File: config.mk
export PLATFORM = ihp-sg13g2
export DESIGN_NAME = parking_gate_detector_flat
export DESIGN_NICKNAME = d
export VERILOG_FILES = /design/src/rtl/parking_gate_detector_if.sv /design/src/rtl/parking_gate_detector.sv /design/src/flat_wrapper.sv
export SDC_FILE = /design/constraint.sdc
export NUM_CORES = 1
export LEC_CHECK = 0
export BUFFER_PORTS_ARGS = -buffer_cell sg13g2_buf_4
export CAP_MARGIN = 20
export CORE_AREA = 24 24 87 90
export DETAILED_ROUTE_END_ITERATION = 7
export DIE_AREA = 0 0 111 114
export SYNTH_ARGS = -nofsm -noshare
export SYNTH_HDL_FRONTEND = slang
export SYNTH_SLANG_ARGS = --single-unit
export TNS_END_PERCENT = 30
File: constraint.sdc
create_clock -name clk -period 0.8 [get_ports clk]
set_clock_uncertainty 0.1 [all_clocks]
set_input_delay 0.12 -clock clk [delete_from_list [all_inputs] [get_ports clk]]
set_output_delay 0.12 -clock clk [all_outputs]
set_load 0.01 [all_outputs]
File: src/rtl/parking_gate_detector_if.sv
// Sensor-side bundle of the parking gate detector: raw sensor levels in, filtered levels,
// direction pulses and busy flag out. master = sensor/consumer side, slave = detector.
interface parking_gate_detector_if;
    logic outer;
    logic inner;
    logic enter;
    logic exit;
    logic outer_q;
    logic inner_q;
    logic busy;

    modport master (
        output outer, inner,
        input  enter, exit, outer_q, inner_q, busy
    );

    modport slave (
        input  outer, inner,
        output enter, exit, outer_q, inner_q, busy
    );
endinterface

File: src/rtl/parking_gate_detector.sv
// Photo-sensor synchronizer, optional debounce and car-direction FSM for the parking gate.
// Define PARKING_GATE_DEBOUNCE_EN to compile in the DEBOUNCE_CYCLES filters.
module parking_gate_detector #(
    parameter int DEBOUNCE_CYCLES = 4
) (
    input  logic                    clk,
    input  logic                    reset,
    parking_gate_detector_if.slave  gate
);

    // Bit 1 = outer sensor, bit 0 = inner sensor throughout.
    logic [1:0] raw;
    logic [1:0] filt;

    assign raw = {gate.outer, gate.inner};

    generate
        for (genvar gi = 0; gi < 2; gi++) begin : g_sensor
            logic meta_reg;
            logic sync_reg;

            always_ff @(posedge clk) begin
                if (reset) begin
                    meta_reg <= 1'b0;
                    sync_reg <= 1'b0;
                end else begin
                    meta_reg <= raw[gi];
                    sync_reg <= meta_reg;
                end
            end

`ifdef PARKING_GATE_DEBOUNCE_EN
            localparam int CW = $clog2(DEBOUNCE_CYCLES + 1);
            logic [CW-1:0] cnt_reg;
            logic          q_reg;

            // Counter tracks consecutive disagreeing samples; any agreement restarts it.
            always_ff @(posedge clk) begin
                if (reset) begin
                    cnt_reg <= '0;
                    q_reg   <= 1'b0;
                end else if (sync_reg == q_reg) begin
                    cnt_reg <= '0;
                end else if (cnt_reg == CW'(DEBOUNCE_CYCLES - 1)) begin
                    q_reg   <= sync_reg;
                    cnt_reg <= '0;
                end else begin
                    cnt_reg <= cnt_reg + CW'(1);
                end
            end

            assign filt[gi] = q_reg;
`else
            assign filt[gi] = sync_reg;
`endif
        end
    endgenerate

`ifndef PARKING_GATE_DEBOUNCE_EN
    logic [31:0] unused_cfg;
    assign unused_cfg = 32'(DEBOUNCE_CYCLES);
`endif

    typedef enum logic [2:0] {
        IDLE,
        IN_A,
        IN_B,
        IN_C,
        OUT_A,
        OUT_B,
        OUT_C,
        ABORT
    } state_t;

    state_t state_reg;
    state_t state_next;
    logic   enter_reg;
    logic   enter_next;
    logic   exit_reg;
    logic   exit_next;

    always_ff @(posedge clk) begin
        if (reset) begin
            state_reg <= IDLE;
            enter_reg <= 1'b0;
            exit_reg  <= 1'b0;
        end else begin
            state_reg <= state_next;
            enter_reg <= enter_next;
            exit_reg  <= exit_next;
        end
    end

    // Patterns not listed for a state hold that state.
    always_comb begin
        state_next = state_reg;
        enter_next = 1'b0;
        exit_next  = 1'b0;
        unique case (state_reg)
            IDLE: begin
                case (filt)
                    2'b10:   state_next = IN_A;
                    2'b01:   state_next = OUT_A;
                    2'b11:   state_next = ABORT;
                    default: state_next = IDLE;
                endcase
            end
            IN_A: begin
                case (filt)
                    2'b11:   state_next = IN_B;
                    2'b00:   state_next = IDLE;
                    2'b01:   state_next = ABORT;
                    default: state_next = IN_A;
                endcase
            end
            IN_B: begin
                case (filt)
                    2'b01:   state_next = IN_C;
                    2'b10:   state_next = IN_A;
                    2'b00:   state_next = ABORT;
                    default: state_next = IN_B;
                endcase
            end
            IN_C: begin
                case (filt)
                    2'b00: begin
                        state_next = IDLE;
                        enter_next = 1'b1;
                    end
                    2'b11:   state_next = IN_B;
                    2'b10:   state_next = ABORT;
                    default: state_next = IN_C;
                endcase
            end
            OUT_A: begin
                case (filt)
                    2'b11:   state_next = OUT_B;
                    2'b00:   state_next = IDLE;
                    2'b10:   state_next = ABORT;
                    default: state_next = OUT_A;
                endcase
            end
            OUT_B: begin
                case (filt)
                    2'b10:   state_next = OUT_C;
                    2'b01:   state_next = OUT_A;
                    2'b00:   state_next = ABORT;
                    default: state_next = OUT_B;
                endcase
            end
            OUT_C: begin
                case (filt)
                    2'b00: begin
                        state_next = IDLE;
                        exit_next  = 1'b1;
                    end
                    2'b11:   state_next = OUT_B;
                    2'b01:   state_next = ABORT;
                    default: state_next = OUT_C;
                endcase
            end
            ABORT: begin
                if (filt == 2'b00) begin
                    state_next = IDLE;
                end
            end
            default: state_next = IDLE;
        endcase
    end

    assign gate.enter   = enter_reg;
    assign gate.exit    = exit_reg;
    assign gate.outer_q = filt[1];
    assign gate.inner_q = filt[0];
    assign gate.busy    = (state_reg != IDLE);

endmodule

File: src/flat_wrapper.sv
// flat-port wrapper written by rule: the top's interface ports become plain ports
module parking_gate_detector_flat 
#(
    parameter int DEBOUNCE_CYCLES = 4
)
  (clk, reset, gate_outer, gate_inner, gate_enter, gate_exit, gate_outer_q, gate_inner_q, gate_busy);
  parking_gate_detector_if gate_i ();
  input  logic clk;
  input  logic reset;
  input wire logic [$bits(gate_i.outer)-1:0] gate_outer;
  input wire logic [$bits(gate_i.inner)-1:0] gate_inner;
  output wire logic [$bits(gate_i.enter)-1:0] gate_enter;
  output wire logic [$bits(gate_i.exit)-1:0] gate_exit;
  output wire logic [$bits(gate_i.outer_q)-1:0] gate_outer_q;
  output wire logic [$bits(gate_i.inner_q)-1:0] gate_inner_q;
  output wire logic [$bits(gate_i.busy)-1:0] gate_busy;
  assign gate_i.outer = gate_outer;
  assign gate_i.inner = gate_inner;
  assign gate_enter = gate_i.enter;
  assign gate_exit = gate_i.exit;
  assign gate_outer_q = gate_i.outer_q;
  assign gate_inner_q = gate_i.inner_q;
  assign gate_busy = gate_i.busy;
  parking_gate_detector #(.DEBOUNCE_CYCLES(DEBOUNCE_CYCLES)) u_core (.clk(clk), .reset(reset), .gate(gate_i));
endmodule
==> run metrics, run 1 <==
Util after Layout between 30 and 40%; delay-heaviest family, CP flip-flops; Worst Path Max Fanout 4; Worst Path Required around 750 ps; Area growth syn-to-layout 43.4%; worst min path class primary input to register; gpl congestion 0.471; synth warn 1; Worst Max-Slew Pin Slew 118 ps; final WL 1980 um; endpoints failing setup 6; area of the multi-input gates between 400 and 500 um^2; total core area 3800 um^2; area fraction of the dominant cell type after synthesis 46.3%; failing checks setup timing; register area 450 um^2; vias per std cell around 5.1; GRT busiest layer Metal2; chip width 111 um; sequential fraction of the synthesis area 46.3%; Gate power share between 10% and 20%; min cycle time layout 891 ps; Metal4 usage 0%; initial antenna violation count 0; Post-synth top cells dfrbpq_1 (9), nor2b_1 (9), o21ai_1 (5); Crit-path slowest cell dfrbpq_2; CTS Buf Count 3; clk slew on worst S/H paths 60 ps; Routed wire per std cell ~20 um; Final Hold Vio Count 0; Via Count between 400 and 500; Post-Place Setup Slack -87.0 ps; RSZ-0062 raised after global routing true; dominant cells by area after synthesis dfrbpq_1 (46%), buf_8 (9.9%), nor2b_1 (8.6%); worst path cell trace buf_1, nor2b_2, a22oi_1, nand3_1, a21o_1; #FFs+latches synth 9; Tap Cells 0; Pwr Density 768 nW/um^2; top_reg_cell synth dfrbpq_1; Port Buf Inserts 8; Sink Count 9; Max-Cap Viols 0; Max stage delay on crit path around 210 ps; Clk pwr share 17.6%; Setup TNS -360 ps; Initial Util 25.0%; # IOs 9; Syn Area/Cell 17.0 um^2; first-pass GRT wire length between 3000 and 4000 um; Net Switching about 0.21 mW; Max VDD drop between 5 and 6 mV; non-filler cells, final 96; Reg2Reg Setup Slack -90 ps; Post-route DRC 0; WP data arrival 840 ps; clock root cell buf_2; Die Ht 114 um; first-iteration detailed-routing DRC count 36; f_max between 1000 and 1500 MHz; final period utilization 111%; Total Routing Usage GR 2.33%; vias in the first global route 476; Setup WS post-layout -90.7 ps; status finished, violations left; ANT nets after route 0; CTS tree built; Internal Power 0.835 mW; # rows 16; total power draw 1.05 mW; Synth cell types 21; Static Leak 158 nW; Pre-antenna DRT Iters 4; share of cells above drive strength 1 32.3%; relative slew slack a little over nine tenths; Startpoint Class register; worst skew pair latency between 150 and 200 ps; crit end category register; placed cell count 80; die area 12700 um^2; max-fanout violation count 0; Buf/Inv on CP 1; Synth Cell Area 953 um^2; Clock Tree Buf Depth 2; Pins Over Slew Limit 0; sequential fraction of design power 62.4%; Metal2 Track Usage GR around 5.9%; Post-DP HPWL 1330 um; Global Route Metal3 Usage 3.67%; Ant. Diodes 0; max FFs per register 3; grt ovf 0; area leader, netlist dfrbpq_1; largest net degree at the start of global routing 9; H-Tree Depth 1; Filler cells 261; Sw Share 20.3%; critical path class register to register; Post-Synthesis Cells 56; layout net count 101
-- per-stage QoR --
| step | area (um^2) | hold slack (ps) |
|---|---|---|
| after floorplan | 1010 | 110 |
| after global placement | 1140 | 148 |
| after detailed placement | 1140 | 155 |
| after CTS | 1350 | 19.9 |
| after global routing | 1370 | 23.1 |
| final | 1370 | 26.5 |
-- per-layer routing --
layer / share of wire (%) / routed length (um)
Metal2: 58 / 1140
Metal3: 40 / 782
Metal4: 2.6 / 52
Metal5: 0 / 0
-- power by group through the flow --
stage | clock, mW | combinational (mW) | sequential [mW]
global placement | 0 | 0.144 | 0.665
detailed placement | 0 | 0.145 | 0.666
global route | 0.211 | 0.229 | 0.655
finish | 0.185 | 0.209 | 0.655
CTS | 0.187 | 0.199 | 0.653
floorplan | 0 | 0.110 | 0.657
-- layout by cell type (no fill, tap or decap), types with 2 or more instances in the layout --
master         synthesis  final
a21oi_1                4      4
dfrbpq_1               9      4
nand2b_1               3      3
o21ai_1                5      5
mux2_1                 2      2
nor2b_1                9      8
buf_4                  0      6
buf_8                  4      4
tiehi                  1      9
nor2b_2                2      3
nor4_2                 0      2
buf_1                  1     17
nand2_1                3      2
buf_2                  0      7
dfrbpq_2               0      5
dlygate4sd3_1          0      2
a22oi_1                2      2
-- cells by family (layout without fill, tap and decap cells) --
| logic type | count (synthesis) | in the layout | share of synthesized area [%] |
|---|---|---|---|
| compound gates | 12 | 12 | 12.2 |
| flops | 9 | 9 | 46.3 |
| mux | 2 | 2 | 3.81 |
| simple gates | 25 | 25 | 24.2 |
| buf+inv | 6 | 38 | 11.2 |
| xor+xnor | 1 | 1 | 1.52 |
| other cells | 1 | 9 | 0.762 |
-- area by class of cell --
class,count,area share [%]
clock buffers,3,1.99
clock inverters,1,0.398
inverters,1,0.531
multi-input cells,40,32.0
flip-flops and latches,9,32.9
tie cells,9,4.78
repair buffers,33,27.4
-- what timing repair did --
item | in CTS | in global routing
endpoints found under the hold margin | 2 | 0
pin swaps | 7 | 3
gates resized for setup | 10 | 3
hold buffers | 2 | 0
endpoints found under the setup margin | 8 | 8
setup buffers | 10 | 0
-- worst register-to-register path, stage delays in order, from the launching register on --
cell and delay (ps):
dfrbpq_2 210, buf_1 80, nor2b_2 90, a22oi_1 80, nand3_1 90, a21o_1 120
-- worst paths after layout --
kind,cells past startpoint,endpoint,startpoint
worst min-delay path,2,u_core.gate.exit,reset
worst max-delay path,5,u_core.state_reg[0],u_core.state_reg[0]
worst max register to register,5,u_core.state_reg[0],u_core.state_reg[0]
worst min register to register,1,u_core.gate.inner_q,u_core.g_sensor[0].meta_reg
(Power assumes the default switching activity.)
==> run 2, diff against run 1 <==
clock period = 0.98 ns   (was 0.8 ns; I/O delays follow)
==> run 2 against run 1 <==
  * The run now ends clean
  * Count of clock-buffer cells in the layout did not move
  * Cell count is 20% lower
  * Combinational power down 51%
  * Via count fell by 17%
  * Critical path depth is 2 lower
  * Sequential power is 18% lower
  * Hold slack gained 1.2 ps
==> run metrics, run 2 (synthesized netlist as in run 1, its figures left out) <==
largest net degree at the start of global routing 9; initial antenna violation count 0; endpoints failing setup 0; Worst Path Required 730 ps; Tap Cells 0; Startpoint Class register; clk slew on worst S/H paths 60 ps; placed cell count 73; vias in the first global route 406; Routed wire per std cell 21.0 um; Sink Count 9; Worst Max-Slew Pin Slew around 150 ps; Setup WS post-layout 78.0 ps; final WL 1620 um; Total Routing Usage GR between 1.5 and 2%; RSZ-0062 raised after global routing false; Max-Cap Viols 0; first-pass GRT wire length 2560 um; Setup TNS 0 ps; Pre-antenna DRT Iters 4; min cycle time layout 902 ps; Clock Tree Buf Depth 2; Util after Layout 29.4%; Static Leak roughly 170 nW; Worst Path Max Fanout 7; max FFs per register 3; Max VDD drop 2.97 mV; Ant. Diodes 0; die area 12700 um^2; final period utilization 92.0%; gpl congestion roughly 0.47; total core area 3800 um^2; Area growth syn-to-layout 17.5%; worst skew pair latency 160 ps; chip width 111 um; critical path class register to output port; Post-DP HPWL about 1200 um; Post-route DRC 0; crit end category output port; first-iteration detailed-routing DRC count slightly above 40; Final Hold Vio Count 0; Pins Over Slew Limit 0; status finished, final reports clean; relative slew slack 94.2%; most frequent cells in the layout nor2b_1 (9), buf_4 (9), tiehi (9); vias per std cell 5.27; CTS tree built; Post-Place Setup Slack a little under 80 ps; Hold Buf Count CTS 0; Filler cells 284; CTS Buf Count 3; H-Tree Depth 1; worst min path class primary input to register; share of cells above drive strength 1 26.0%; f_max 1110 MHz; # IOs 9; non-filler cells, final 77; grt ovf 0; Pwr Density about 710 nW/um^2; Port Buf Inserts 8; layout net count 82; final hold slack around 28 ps; Die Ht 114 um; WP data arrival ~650 ps; max-fanout violation count 0; ANT nets after route 0; clock root cell buf_2; Initial Util 25.0%; Via Count around 410; # rows 16
## run 2: worst max-delay path: stages (launching register included)
cell and delay (ps):
dfrbpq_2 230, nor2_1 110, nand2b_1 80, buf_4 80
## run 2: repair_timing
action	CTS	global route
setup endpoints to repair	0	3
setup buffers	0	0
gates resized for setup	0	6
hold endpoints to repair	0	0
## run 2: worst paths after layout
path                                    start                          end  slack, ps  cells past startpoint
setup / recovery          u_core.state_reg[0]                    gate_busy         80                      3
hold / removal                     gate_outer  u_core.g_sensor[1].meta_reg         30                      2
setup reg to reg          u_core.state_reg[1]          u_core.state_reg[2]         90                      5
hold reg to reg   u_core.g_sensor[1].meta_reg          u_core.gate.outer_q        170                      1
## run 2: power by group
| group | internal (mW) | switching (mW) |
|---|---|---|
| registers | 0.522 | 0.0180 |
| logic | 0.0560 | 0.0475 |
| clock network | 0.0640 | 0.0827 |
## run 2: routing by layer
metal / global-route usage (%) / up-vias / routed length (um)
Metal1: - / 230 / -
Metal2: 4.86 / 174 / 845
Metal3: 3.32 / 2 / 766
Metal4: 0 / 0 / 5
Metal5: 0 / - / 0
## run 2: cell type report
| cell class | instances | area (um^2) | area share, % |
|---|---|---|---|
| sequential | 9 | 450 | 40.2 |
| multi-input combinational | 40 | 397 | 35.5 |
| inverter | 1 | 5.44 | 0.486 |
| clock inverter | 1 | 5.44 | 0.486 |
| tie | 9 | 65.3 | 5.83 |
| clock buffer | 3 | 27.2 | 2.43 |
| timing repair buffer | 14 | 169 | 15.1 |
## run 2: per-stage QoR
| step | power, mW | area, um^2 |
|---|---|---|
| 6_report | 0.790 | 1120 |
| 5_1_grt | 0.828 | 1120 |
| 4_1_cts | 0.792 | 1100 |
| 3_5_place_dp | 0.648 | 1070 |
| 3_3_place_gp | 0.644 | 1070 |
| 2_1_floorplan | 0.625 | 1010 |
==> run 3, diff against run 2 <==
clock period = 1.1 ns   (was 0.98 ns; I/O delays follow)
==> run 3 against run 2 <==
  * First-iteration DRC count shrank 32%
  * Critical path depth stayed put
  * Hold slack better by 20 ps
  * Wire length shrank 5.8%
  * Die area is the same
  * Critical path type unchanged
  * Critical endpoint unchanged
==> run metrics, run 3 (synthesized netlist as in run 1, its figures left out) <==
WP data arrival 740 ps; Metal2 Routed Length 823 um; Sink Count 9; relative slew slack a little over nine tenths; CTS Buf Count 3; ANT nets after route 0; layout net count 82; crit end category output port; clk slew on worst S/H paths 50 ps; gpl congestion 0.482; Startpoint Class register; RR Endpoint u_core.state_reg[0]; Reg2Reg Setup Slack 100 ps; largest net degree at the start of global routing 9; endpoints failing setup 0; Ant. Diodes 0; final WL roughly 1500 um; Pre-antenna DRT Iters 4; vias per std cell ~5.2; Total Routing Usage GR between 1.5 and 2%; Port Buf Inserts 8; Static Leak 172 nW; Worst Path Required 830 ps; crit path from u_core.state_reg[1]; Max-Cap Viols 0; worst setup path endpoint gate_busy; WL Metal4 around 5 um; # rows 16; Die Ht ~110 um; total core area 3800 um^2; chip width 111 um; R2R Path Start u_core.gate.outer_q; Worst Path Max Fanout 8; Metal4 usage 0%; Hold Buf Count CTS 0; max-fanout violation count 0; RSZ-0062 raised after global routing false; most frequent cells in the layout nor2b_1 (9), dfrbpq_1 (9), tiehi (9); Post-CTS Setup Repair Bufs 0; # IOs 9; Pins Over Slew Limit 0; status finished, final reports clean; final period utilization slightly above 90%; critical path class register to output port; Area growth syn-to-layout 15.6%; first-iteration detailed-routing DRC count 28; die area 12700 um^2; Post-route DRC 0; initial antenna violation count 0; Max VDD drop 3.54 mV; Routed wire per std cell 19.8 um; Hold Path Depth 2; worst min path class primary input to register; Post-DP HPWL 1230 um; Final Hold Vio Count 0; Global Route Metal3 Usage under 10%; GRT busiest layer Metal2; min cycle time layout 1000 ps; Tap Cells 0; Resize count post-CTS 0; first-pass GRT wire length 2510 um; Via Count around 400; CTS tree built; grt ovf 0; total power draw 0.695 mW; vias in the first global route 420; WL Metal3 between 600 and 700 um; Pwr Density 631 nW/um^2; worst skew pair latency 160 ps; Worst R2R Path Depth 5; Initial Util 25.0%; H-Tree Depth 1; Setup TNS 0 ps; clock root cell buf_2; Clock Tree Buf Depth 2; share of cells above drive strength 1 between 15 and 20%; Metal2 Track Usage GR 4.40%; f_max 996 MHz; Worst Max-Slew Pin Slew 160 ps; max FFs per register 3
-- run 3: layout make-up --
type | instances | area, um^2
Clock buffer | 3 | 27.2
Inverter | 1 | 5.44
Sequential cell | 9 | 441
Fill cell | 266 | 2700
Timing Repair Buffer | 14 | 160
Clock inverter | 1 | 5.44
Multi-Input combinational cell | 40 | 397
Tie cell | 9 | 65.3
-- run 3: how the worst min path moves through the flow --
stage                                     start                           to  slack [ps]
global route                         gate_outer  u_core.g_sensor[1].meta_reg          30
floorplan           u_core.g_sensor[0].meta_reg          u_core.gate.inner_q         150
finish                               gate_outer  u_core.g_sensor[1].meta_reg          50
CTS                                  gate_outer  u_core.g_sensor[1].meta_reg          40
detailed placement  u_core.g_sensor[0].meta_reg          u_core.gate.inner_q         160
global placement    u_core.g_sensor[1].meta_reg          u_core.gate.outer_q         150
-- run 3: metal layers --
metal / vias to the layer above / part of all wire (%)
Metal3: 2 / 46
Metal4: 0 / 0.33
Metal1: 230 / -
Metal5: - / 0
Metal2: 169 / 54
-- run 3: worst max-delay path: stages (launching register included) --
cell      delay (ps)
dfrbpq_1         260
buf_1            140
nand2b_1          90
buf_4             90
-- run 3: per-stage QoR --
stage | setup WS, ps | cell area (um^2) | util [%] | cells | hold WS [ps]
floorplan | 249 | 1010 | - | 64 | 146
global placement | 190 | 1070 | 28.1 | 73 | 150
detailed placement | 132 | 1070 | 28.1 | 73 | 160
CTS | 79.7 | 1100 | 29.0 | 77 | 43.5
global route | 17.6 | 1100 | 29.0 | 77 | 33.7
finish | 95.6 | 1100 | 29.0 | 77 | 47.6
-- run 3: power by group --
group | switching (mW) | internal, mW
Sequential | 0.0167 | 0.462
Clock | 0.0710 | 0.0569
Combinational | 0.0403 | 0.0483
Total | 0.128 | 0.567
